`config.mk`:
```
export PLATFORM = ihp-sg13g2
export DESIGN_NAME = regfile_wb_arb
export DESIGN_NICKNAME = d
export VERILOG_FILES = /design/src/rtl/regfile_wb_arb.sv
export SDC_FILE = /design/constraint.sdc
export NUM_CORES = 1
export LEC_CHECK = 0
export ABC_AREA = 1
export BUFFER_PORTS_ARGS = -buffer_cell sg13g2_buf_2
export CORE_MARGIN = 22
export CORE_UTILIZATION = 40
export DETAILED_ROUTE_END_ITERATION = 10
export PLACE_DENSITY = 0.73
export SYNTH_ARGS = -nofsm -noshare
export SYNTH_HDL_FRONTEND = slang
export SYNTH_SLANG_ARGS = --single-unit
```
`constraint.sdc`:
```
create_clock -name clk -period 0.95 [get_ports clk]
set_input_delay 0.0475 -clock clk [delete_from_list [all_inputs] [get_ports clk]]
set_output_delay 0.0475 -clock clk [all_outputs]
set_load 0.05 [all_outputs]
```
`src/rtl/regfile_wb_arb.sv`:
```
// Write-back arbiter and busy scoreboard for the 16x16 register file.
// Define WB_RR_EN for round-robin arbitration; otherwise fixed priority B over A.
module regfile_wb_arb #(
  parameter int unsigned DW = 16,
  parameter int unsigned AW = 4
) (
  input  logic             clk,
  input  logic             rst,
  input  logic             a_valid,
  input  logic [AW-1:0]    a_sel,
  input  logic [DW-1:0]    a_data,
  output logic             a_ready,
  input  logic             b_valid,
  input  logic [AW-1:0]    b_sel,
  input  logic [DW-1:0]    b_data,
  output logic             b_ready,
  input  logic             rsv_en,
  input  logic [AW-1:0]    rsv_sel,
  output logic             rsv_ok,
  input  logic             flush,
  output logic [2**AW-1:0] busy,
  output logic             wen,
  output logic [AW-1:0]    selRd,
  output logic [DW-1:0]    rd
);

  localparam int unsigned NR = 2 ** AW;

  logic          aGrant;
  logic          bGrant;
  logic          wenQ;
  logic [AW-1:0] selRdQ;
  logic [DW-1:0] rdQ;
  logic [NR-1:0] busyQ;
  logic [NR-1:0] busyD;

`ifdef WB_RR_EN
  // 0 = A granted last, 1 = B; reset to B so A wins the first contest
  logic lastQ;

  always_comb begin
    aGrant = 1'b0;
    bGrant = 1'b0;
    if (!rst) begin
      if (a_valid && b_valid) begin
        aGrant = lastQ;
        bGrant = ~lastQ;
      end else begin
        aGrant = a_valid;
        bGrant = b_valid;
      end
    end
  end

  always_ff @(posedge clk or posedge rst) begin
    if (rst) begin
      lastQ <= 1'b1;
    end else if (aGrant) begin
      lastQ <= 1'b0;
    end else if (bGrant) begin
      lastQ <= 1'b1;
    end
  end
`else
  always_comb begin
    aGrant = 1'b0;
    bGrant = 1'b0;
    if (!rst) begin
      bGrant = b_valid;
      aGrant = a_valid & ~b_valid;
    end
  end
`endif

  always_ff @(posedge clk or posedge rst) begin
    if (rst) begin
      wenQ   <= 1'b0;
      selRdQ <= '0;
      rdQ    <= '0;
    end else begin
      wenQ <= aGrant | bGrant;
      if (aGrant) begin
        selRdQ <= a_sel;
        rdQ    <= a_data;
      end else if (bGrant) begin
        selRdQ <= b_sel;
        rdQ    <= b_data;
      end
    end
  end

  // A register being written this cycle may be reserved again immediately
  assign rsv_ok = rsv_en & (~busyQ[rsv_sel] | (wenQ & (selRdQ == rsv_sel)));

  always_comb begin
    busyD = busyQ;
    if (wenQ) begin
      busyD[selRdQ] = 1'b0;
    end
    if (rsv_ok) begin
      busyD[rsv_sel] = 1'b1;
    end
    if (flush) begin
      busyD = '0;
    end
  end

  always_ff @(posedge clk or posedge rst) begin
    if (rst) begin
      busyQ <= '0;
    end else begin
      busyQ <= busyD;
    end
  end

  assign a_ready = aGrant;
  assign b_ready = bGrant;
  assign busy    = busyQ;
  assign wen     = wenQ;
  assign selRd   = selRdQ;
  assign rd      = rdQ;

endmodule

```
# Yosys cells after proc, flatten, opt, wreduce, memory -nomap -nowiden
# Cells that the tools add are included.
[word_totals] register_bits=37 input_bits=50 out_inout_bits=40 elab_cells=37
[classes] n_lt_le_gt_ge=4 n_eq_ne=1 n_mux=15 bitwise=10 reduce_logical=3
[op_table] cell="16-bit two-way mux" count=5
[op_table] cell="16-bit AND" count=1
[op_table] cell="16-bit inverter" count=1
[op_table] cell="16-bit bitwise OR" count=1
[op_table] cell="4-bit by 5-bit < comparator with 1-bit output, second input constant" count=2
[op_table] cell="1-bit demux with 4-bit select" count=2
[op_table] cell="4-bit by 1-bit >= comparator with 1-bit output, second input constant" count=2
[op_table] cell="4-bit two-way mux" count=2
[op_table] cell="1-bit two-way mux" count=5
[op_table] cell="1-bit binary-select mux with 4-bit select" count=1
[op_table] cell="4-bit equality test" count=1
[op_table] cell="1-bit AND" count=3
[op_table] cell="1-bit logical AND" count=2
[op_table] cell="1-bit inverter" count=2
[op_table] cell="1-bit bitwise OR" count=2
[op_table] cell="2-bit nonzero test" count=1

# Depth between registers and ports, before layout
# Gate-level depths: netlist of run 1.
[logic_depth] depth_word=10 ltp_mapped=13 ltp_nobuf=11

# Least setup slack after synthesis of run 1
# Ideal clock, no wire load.
[synth_timing] path_type="register to output" start="reg selRdQ[2], in the netlist selRd[2]" end="out rsv_ok" arrival_ns=1.120 required_ns=0.902 slack_ns=-0.217 stages_incl_launch_ff=7 n_path_buf=1 path_cell_list="dfrbpq_1 -> inv_1 -> a22oi_1 -> nand4_1 -> nand2_2 -> buf_8 -> and2_1"
[synth_via] elab_chain_cells=4
[synth_rtl] element="start: declaration" line="32" rtl="logic [AW-1:0] selRdQ;"
[synth_rtl] element="start signal: assignment" line="83" rtl="selRdQ <= a_sel;"
[synth_rtl] element="start signal: assignment" line="86" rtl="selRdQ <= b_sel;"
[synth_rtl] element="4-bit equality test" line="93" rtl="assign rsv_ok = rsv_en & (~busyQ[rsv_sel] | (wenQ & (selRdQ == rsv_sel)));"
[synth_rtl] element="1-bit AND" line="93"
[synth_rtl] element="1-bit bitwise OR" line="93"
[synth_rtl] element="1-bit AND" line="93"
[synth_rtl] element="end: declaration" line="19" rtl="output logic rsv_ok,"
# No other way between the ends.

# Final worst setup path of run 1
[layout_timing] start="reg busyQ[5], in the netlist busy[5]" end="reg busyQ[11], in the netlist busy[11]"
[layout_via] elab_chain_cells=7
[layout_rtl] element="start: declaration" line="34" rtl="logic [NR-1:0] busyQ;"
[layout_rtl] element="start signal: assignment" line="112" rtl="busyQ <= busyD;"
[layout_rtl] element="1-bit binary-select mux with 4-bit select" line="93"
[layout_rtl] element="1-bit two-way mux (not written as such)" line="93"
[layout_rtl] element="1-bit inverter" line="93"
[layout_rtl] element="1-bit bitwise OR" line="93"
[layout_rtl] element="1-bit AND" line="93"
[layout_rtl] element="16-bit two-way mux" line="100" rtl="if (rsv_ok) begin"
[layout_rtl] element="16-bit two-way mux" line="103" rtl="if (flush) begin"
[layout_rtl] element="via busyD[11]" line="35" rtl="logic [NR-1:0] busyD;"
# The timed path passes the listed nets, and every way through them passes these cells. The select of a mux whose other input is x is not followed.
# A chain may end at the register's enable or synchronous reset.

==> impl_metrics.toml, run 1 <==
[placement]
dp_hpwl_mm = 8.924
dp_slack_ns = -0.1449
dp.cells = 422
place.gp.congestion = 0.6099
placed_area_um2 = 5077
port_buffers = 89

[clock_tree]
cts_tree = "done"
clk_latency_ns = 0.22
cts_num_sinks = 37
cts_buffers = 9
h-tree-depth = 3
cts-root-buf = "buf_4"
clock_path_buffers = 2
hold_buffers = 0
clkTransAtPathRegs_ns = 0.04

[synth]
synth_comb_area_leader = "simple AND/OR/NAND/NOR gates"
synth_compound_area_share_pct = 18.89
yosys.area.top_type = "dfrbpq_1"
yosysWarnings = 1
synth-xor-area-share_pct = 0.3759
synth-simple-area-share_pct = 25.71
yosys_most_used_dff = "dfrbpq_1"
ys_seq_elements = 37
yosysSeqAreaShare_pct = 46.95
synth_area_per_cell_um2 = 13.89
synthTopCellsByCount = "o21ai_1 (56), nor2_1 (45), nand2_1 (43)"
yosysUniqueCellTypes = 19
synth_top_area_share_pct = 46.95
synth.area.top_cells = "dfrbpq_1 (47%), o21ai_1 (13%), nor2_1 (8.5%)"
synthMuxAreaShare_pct = 0
netlist_area_um2 = 3861
synth_cells = 278
synth_nets = 328
yosysMostFrequentCell = "o21ai_1"

[grt]
grt_pass1_wl_mm = 15.72
antenna_found_initial = 0
grt_pass1_vias = 2482
track_usage_pct = 7.238
grt_max_degree = 9
grt-ovfl-total = 0

[pwr]
p_per_area_nw_per_um2 = 722.2
p_int_mw = 2.917
ir_worst_vdd_mv = 9.527
p_seq_share_pct = 59.5
combPwrFrac_pct = 21.2
total_power_mw = 3.880
power_frac_clock_pct = 19.3
leakagePower_nw = 266.7
p_sw_share_pct = 24.80
power_switching_mw = 0.9624

[layout]
area_growth_syn_to_layout_pct = 39.14
n_antenna_cell = 0
multiInputGateArea_um2 = 1780
regArea_um2 = 1851
fill_cells = 560
drive_gt1_share_pct = 33.86
nets = 486
stdcell_count = 440
finish.instance_area_um2 = 5372
final_util_pct = 58.06

[timing]
max_slew_margin_pct = 90.92
drv_fanout = 0
fmax_mhz = 872.0
final-hold-violation-count = 0
rsz0062_at_grt = "yes"
fin_tns_setup_ns = -2.644
fin_crit_sh_pct = 120.7
finalSetupViolCount = 17
drv_slew = 0
finClkSkew_ns = 0.004349
timing.final.crit_period_ns = 1.147
setup_ws_ns = -0.1968
worst_hold_slack_ns = 0.02230
worst_pin_slew_ns = 0.2277

[drt]
first_iter_violations = 97
drt-total-wl_mm = 10.68
ant_nets = 0
vias_per_cell = 5.389
wire_per_inst_um = 24.28
dr.pass1.iters = 4
drc_errors = 0
via_count = 2371

[setup_path]
critPathArrivalTime_ns = 1.24
cp_slowest_cell = "dfrbpq_2"
start_kind = "register"
crit_family = "simple AND/OR/NAND/NOR gates"
required_ns = 1.04
worstSetupPathType = "reg2reg"
path_buf_inv = 3
cpMostUsedCell = "nor2_2"
rrSetupSlack_ns = -0.20
cpPeakStageDelay_ns = 0.19
path_max_fanout = 8
endpoint_kind = "register"
crit_chain = "nand2_1 > nand2_1 > nor2_2 > nor2_2 > nor2_2 > nand2_2 > nand2_2 > buf_1 > buf_8 > buf_8 > nand3_1 > a21oi_1"

[floorplan]
tap_cells = 0
rows = 25
die_h_um = 142.2
pin_count = 90
die_area_um2 = 20230
start_util_pct = 41.73
fp.dieW_um = 142.2
core_area_um2 = 9253

[min_path]
hold_class = "in2reg"

[run_status]
failed_checks = "setup timing"
status = "complete, but fails checks"

[job]
max_cap_violations = 0
state kept, by name, indices dropped and copies added, names as in the netlist:
signal,count
selRd,4
rd,16
wen,1
busy,16
cell families (layout without fill, tap and decap cells):
group | after synthesis | after routing
XOR/XNOR | 1 | 1
AND/OR/NAND/NOR | 126 | 126
buffers and inverters | 34 | 196
flip-flops | 37 | 37
AO/OA/AOI/OAI | 80 | 80
path summary, 6_finish.rpt:
check                      endpoint  cells past startpoint     from
setup / recovery           busy[11]                     12  busy[5]
hold / removal             busy[15]                      3   rsv_en
setup reg to reg           busy[11]                     12  busy[5]
hold reg to reg               rd[1]                      2    rd[1]
max in group asynchronous   busy[1]                      3      rst
min in group asynchronous     rd[2]                      2      rst
cells in the final DEF (no fill, tap or decap), types with 2 or more instances in the layout:
cell,netlist,final
nand2_2,2,6
nand3_1,30,30
dfrbpq_1,37,16
buf_1,7,64
buf_8,3,6
buf_4,0,10
a21oi_1,22,22
nand2_1,43,39
inv_1,20,20
dfrbpq_2,0,21
buf_2,2,92
o21ai_1,56,56
nor2_2,2,9
a22oi_1,2,2
nor2_1,45,38
inv_4,0,2
metal layers:
metal | global-route usage [%] | wire length (µm)
Metal5 | 0 | 0
Metal4 | 0.2813 | 359
Metal3 | 12.54 | 5075
Metal2 | 16.62 | 5248
power by group through the flow:
stage / Clock (mW) / Sequential [mW] / Combinational, mW
CTS: 0.780 / 2.31 / 0.822
floorplan: 0 / 2.56 / 0.255
detailed placement: 0 / 2.33 / 0.807
global placement: 0 / 2.33 / 0.795
finish: 0.750 / 2.31 / 0.821
global route: 0.839 / 2.32 / 0.883
what timing repair did:
item,in CTS,in global routing
setup endpoints to repair,17,17
setup buffers,3,1
cloned,0,0
pin swaps,12,10
gates resized for setup,14,9
cell type report:
class | instances | share of cell area (%)
multi-input combinational | 207 | 33.13
clock buffer | 12 | 2.837
inverter | 21 | 2.600
sequential | 37 | 34.45
clock inverter | 3 | 0.3040
timing repair buffer | 160 | 26.68
tightest hold or removal path, cell delays in order:
cell and delay [ns]:
buf_2 0.07, nand3_1 0.05, a21oi_1 0.05
(Power assumes the default switching activity.)
==> inputs of run 2 (changes only) <==
--- a/config.mk
+++ b/config.mk
@@ -7,6 +7,8 @@
 export LEC_CHECK = 0
 export ABC_AREA = 1
 export BUFFER_PORTS_ARGS = -buffer_cell sg13g2_buf_2
+export CAP_MARGIN = 20
+export CORE_ASPECT_RATIO = 0.6
 export CORE_MARGIN = 22
 export CORE_UTILIZATION = 40
 export DETAILED_ROUTE_END_ITERATION = 10
==> constraint.sdc (replaced) <==
create_clock -name clk -period 1 [get_ports clk]
set_input_delay 0.05 -clock clk [delete_from_list [all_inputs] [get_ports clk]]
set_output_delay 0.05 -clock clk [all_outputs]
set_load 0.05 [all_outputs]
==> impl_metrics.toml, run 2 (synthesis gave the netlist of run 1 again) <==
[run_status]
status = "complete, but fails checks"
failed_checks = "setup timing"

[grt]
track_usage_pct = 7.566
grtUsagemetal3_pct = 12.32
grt_util_metal4_pct = 0
grt_use_metal2_pct = 18.73
busiest_layer = "Metal2"
grt_pass1_vias = 2502
grt_max_degree = 9
grt-ovfl-total = 0
antenna_found_initial = 0
grt_pass1_wl_mm = 17.07

[clock_tree]
cts_tree = "done"
clock_path_buffers = 2
cts_num_sinks = 37
cts_buffers = 9
h-tree-depth = 3
cts-root-buf = "buf_4"
clk_latency_ns = 0.23
clkTransAtPathRegs_ns = 0.04

[setup_path]
worstSetupPathType = "reg2reg"
cpPeakStageDelay_ns = 0.20
required_ns = 1.09
critPathArrivalTime_ns = 1.25
endpoint_kind = "register"
crit_chain = "nand3_1 > nand2_1 > nor2_2 > nor2_2 > nor2_2 > nand2_2 > nand2_2 > buf_8 > buf_1 > buf_8 > nand3_1 > a21oi_1"
cp_slowest_cell = "dfrbpq_2"
cpMostUsedCell = "nor2_2"
start_kind = "register"
path_max_fanout = 7

[drt]
vias_per_cell = 5.658
drc_errors = 0
first_iter_violations = 90
drt-total-wl_mm = 11.41
route.metal4.wl_um = 300
wl_metal2_mm = 6.117
ant_nets = 0
dr.pass1.iters = 4
wire_per_inst_um = 26.52
dr_wl_metal3_mm = 4.988
via_count = 2433

[floorplan]
die_h_um = 120.1
fp.dieW_um = 170.8
die_area_um2 = 20520
core_area_um2 = 9101
pin_count = 90
rows = 19
tap_cells = 0
start_util_pct = 42.42

[placement]
placed_area_um2 = 4937
dp_hpwl_mm = 9.318
dp.cells = 404
port_buffers = 89
place.gp.congestion = 0.4837

[min_path]
hold_class = "in2reg"

[layout]
finish.instance_area_um2 = 5291
fill_cells = 549
area_growth_syn_to_layout_pct = 37.03
final_common_cell = "buf_2"
n_antenna_cell = 0
final_util_pct = 58.13
layout_common_cells = "buf_2 (95), o21ai_1 (56), buf_1 (53)"
drive_gt1_share_pct = 35.58
stdcell_count = 430
nets = 476

[timing]
finalSetupViolCount = 17
drv_slew = 0
rsz0062_at_grt = "yes"
finClkSkew_ns = 0.002674
max_slew_margin_pct = 90.46
final-hold-violation-count = 0
drv_fanout = 0
fmax_mhz = 869.1
setup_ws_ns = -0.1506
fin_crit_sh_pct = 115.1
worst_pin_slew_ns = 0.2392
fin_tns_setup_ns = -2.148
timing.final.crit_period_ns = 1.151

[job]
max_cap_violations = 0

[pwr]
p_per_area_nw_per_um2 = 701.4
ir_worst_vdd_mv = 20.80
leakagePower_nw = 263.9
[run 2: changes by cell type in the layout (fill, tap and decap cells not counted), moves of 2 or more]
| cell | change |
|---|---|
| buf_2 | +3 |
| nand2_2 | -2 |
| buf_1 | -11 |
| inv_4 | -2 |
| buf_8 | -2 |
| a21oi_2 | +5 |
| nand2_1 | +2 |
| nor2_2 | +2 |
| inv_2 | +2 |
| a21oi_1 | -5 |
| nor2_1 | -2 |
[run 2: path summary, 6_finish.rpt]
check / startpoint / endpoint / slack (ns) / depth (start not counted)
worst max-delay path: busy[3] / busy[5] / -0.15 / 12
worst min-delay path: a_sel[2] / selRd[2] / 0.03 / 3
worst max register to register: busy[3] / busy[5] / -0.15 / 12
worst min register to register: rd[0] / rd[0] / 0.29 / 2
max in group asynchronous: rst / busy[15] / 0.54 / 3
min in group asynchronous: rst / rd[15] / 0.16 / 2
[run 2: critical path, delay by kind of cell, from the launching register on]
family / cells / cell delay [ns]
buf+inv: 3 / 0.26
simple gates: 8 / 0.47
compound gates: 1 / 0.10
flops: 1 / 0.20
[run 2: power breakdown]
group	internal (mW)	switching (mW)
clock	0.372	0.364
combinational	0.247	0.532
sequential	2.14	0.0519
[run 2: per-layer routing]
| layer | part of all wire (%) | vias to the layer above |
|---|---|---|
| Metal1 | - | 1255 |
| Metal2 | 54 | 1112 |
| Metal3 | 44 | 66 |
| Metal4 | 2.6 | 0 |
| Metal5 | 0 | - |
[run 2: metrics by stage]
step | power, mW | setup slack, ns | hold WS, ns
floorplan | 2.667 | -0.01117 | 0.1027
detailed placement | 2.969 | -0.1491 | 0.1939
global placement | 2.956 | -0.1292 | 0.1953
CTS | 3.714 | -0.1560 | 0.01916
global route | 3.843 | -0.2241 | 0.02248
finish | 3.711 | -0.1506 | 0.03169
[run 2: layout make-up]
| type | instances | area, µm² | share of cell area, % |
|---|---|---|---|
| Timing Repair Buffer | 150 | 1335 | 25.24 |
| Multi-Input combinational cell | 207 | 1804 | 34.09 |
| Clock inverter | 3 | 16.33 | 0.3086 |
| Sequential cell | 37 | 1851 | 34.98 |
| Inverter | 21 | 132.5 | 2.503 |
| Clock buffer | 12 | 152.4 | 2.881 |
[run 2: repair_timing]
item	4_1_cts	5_1_grt
gates resized for setup	5	16
setup buffers	3	7
hold buffers	1	0
pin swaps	10	5
endpoints found under the hold margin	2	0
setup endpoints to repair	16	17
==> inputs of run 3 (changes only) <==
--- a/config.mk
+++ b/config.mk
@@ -12,6 +12,7 @@
 export CORE_MARGIN = 22
 export CORE_UTILIZATION = 40
 export DETAILED_ROUTE_END_ITERATION = 10
+export HOLD_SLACK_MARGIN = 0.15
 export PLACE_DENSITY = 0.73
 export SYNTH_ARGS = -nofsm -noshare
 export SYNTH_HDL_FRONTEND = slang
==> impl_metrics.toml, run 3 (synthesis gave the netlist of run 1 again) <==
[setup_path]
cpPeakStageDelay_ns = 0.20
worstSetupPathType = "reg2out"
critPathArrivalTime_ns = 1.15
crit_family = "simple AND/OR/NAND/NOR gates"
regToRegStartpoint = "busy[7]"
path_max_fanout = 2
crit_chain = "nand3_1 > nand2_1 > nor2_2 > nor2_1 > nor2_2 > nand2_2 > nand2_2 > buf_8 > and2_1 > buf_8"
endpoint_kind = "output pin"
cp_slowest_cell = "dfrbpq_2"
worstReg2RegEnd = "busy[10]"
required_ns = 0.95
start_kind = "register"
rr_worst_depth = 12
rrSetupSlack_ns = -0.17
path_buf_inv = 2

[layout]
fill_cells = 451
n_antenna_cell = 0
final_common_cell = "buf_2"
layout_common_cells = "buf_2 (94), o21ai_1 (56), buf_1 (52)"
stdcell_count = 475
area_growth_syn_to_layout_pct = 57.10
drive_gt1_share_pct = 33.89
nets = 521

[drt]
drt-total-wl_mm = 12.97
via_count = 2739
vias_per_cell = 5.766
first_iter_violations = 120
dr.pass1.iters = 4
wire_per_inst_um = 27.31
ant_nets = 0
drc_errors = 0

[timing]
drv_slew = 0
fin_crit_sh_pct = 120.3
timing.final.crit_period_ns = 1.203
worst_hold_slack_ns = 0.2380
worst_pin_slew_ns = 0.2383
rsz0062_at_grt = "yes"
final-hold-violation-count = 0
fmax_mhz = 830.9
setup_ws_ns = -0.2035
max_slew_margin_pct = 90.49
finalSetupViolCount = 17
drv_fanout = 0
finClkSkew_ns = 0.005184

[clock_tree]
clock_path_buffers = 2
h-tree-depth = 3
clkTransAtPathRegs_ns = 0.04
cts_num_sinks = 37
clk_latency_ns = 0.22
cts_tree = "done"
cts-root-buf = "buf_4"
cts_buffers = 9

[pwr]
p_seq_share_pct = 56.6
p_per_area_nw_per_um2 = 640.1
power_switching_mw = 0.9856
leakagePower_nw = 241.6
combPwrFrac_pct = 24.5
p_sw_share_pct = 25.39
p_int_mw = 2.897
ir_worst_vdd_mv = 31.02
power_frac_clock_pct = 18.9

[grt]
track_usage_pct = 8.372
grt_pass1_wl_mm = 18.90
grt_max_degree = 9
antenna_found_initial = 0
grt-ovfl-total = 0
grt_pass1_vias = 2741

[min_path]
whs_path_depth = 6
hold_path.startpoint = "rsv_sel[2]"
whs_endpoint = "busy[9]"
hold_class = "in2reg"

[floorplan]
die_h_um = 120.1
fp.dieW_um = 170.8
tap_cells = 0
die_area_um2 = 20520
start_util_pct = 42.42
pin_count = 90
core_area_um2 = 9101
rows = 19

[placement]
port_buffers = 89
dp.cells = 404
place.gp.congestion = 0.4837
dp_hpwl_mm = 9.318

[job]
max_cap_violations = 0

[run_status]
status = "complete, but fails checks"
failed_checks = "setup timing"
run 3: final cells by class:
class / count / area, µm² / share of cell area (%)
Inverter: 21 / 139.7 / 2.303
Timing Repair Buffer: 195 / 2096 / 34.55
Multi-Input combinational cell: 207 / 1811 / 29.85
Clock buffer: 12 / 152.4 / 2.513
Sequential cell: 37 / 1851 / 30.51
Clock inverter: 3 / 16.33 / 0.2692
run 3: worst register-to-register path, delay by kind of cell, from the launching register on:
| family | cells | stage delay, ns |
|---|---|---|
| AND/OR/NAND/NOR | 8 | 0.53 |
| flip-flops | 1 | 0.20 |
| AO/OA/AOI/OAI | 1 | 0.08 |
| buffers and inverters | 3 | 0.24 |
run 3: timing repair:
action / CTS / global route
hold endpoints to repair: 34 / 0
pin swaps: 10 / 7
hold buffers: 43 / 0
setup buffers: 3 / 10
setup endpoints to repair: 16 / 27
gates resized for setup: 5 / 31
run 3: per-stage QoR:
| stage | power [mW] | worst slack, ns | area (µm²) | TNS (ns) | utilization [%] |
|---|---|---|---|---|---|
| floorplan | 2.667 | -0.01117 | 3908 | -0.01117 | - |
| CTS | 3.846 | -0.1560 | 5855 | -1.643 | 64.33 |
| global placement | 2.956 | -0.1292 | 4937 | -1.597 | 54.25 |
| detailed placement | 2.969 | -0.1491 | 4937 | -1.905 | 54.25 |
| global route | 4.016 | -0.2558 | 6066 | -3.553 | 66.65 |
| finish | 3.882 | -0.2035 | 6066 | -2.542 | 66.65 |
run 3: power groups by stage:
stage	Clock, mW	Combinational, mW	Sequential, mW
floorplan	0	0.241	2.43
global placement	0	0.738	2.22
detailed placement	0	0.746	2.22
CTS	0.754	0.891	2.20
global route	0.801	1.01	2.20
finish	0.735	0.950	2.20
run 3: how the worst max path moves through the flow:
stage / startpoint / endpoint / slack, ns / cells past startpoint
finish: busy[7] / rsv_ok / -0.20 / 10
detailed placement: rsv_sel[0] / busy[10] / -0.15 / 12
floorplan: selRd[2] / rsv_ok / -0.01 / 6
global placement: rsv_sel[0] / busy[10] / -0.13 / 12
global route: busy[6] / rsv_ok / -0.26 / 10
CTS: selRd[1] / rsv_ok / -0.16 / 7
run 3: layer usage:
| layer | part of all wire (%) | wire [µm] | track usage (%) | up-vias |
|---|---|---|---|---|
| Metal5 | 0.35 | 46 | 0 | - |
| Metal4 | 6.9 | 892 | 0.4520 | 5 |
| Metal1 | - | - | - | 1348 |
| Metal2 | 52 | 6808 | 21.51 | 1255 |
| Metal3 | 40 | 5223 | 12.70 | 131 |
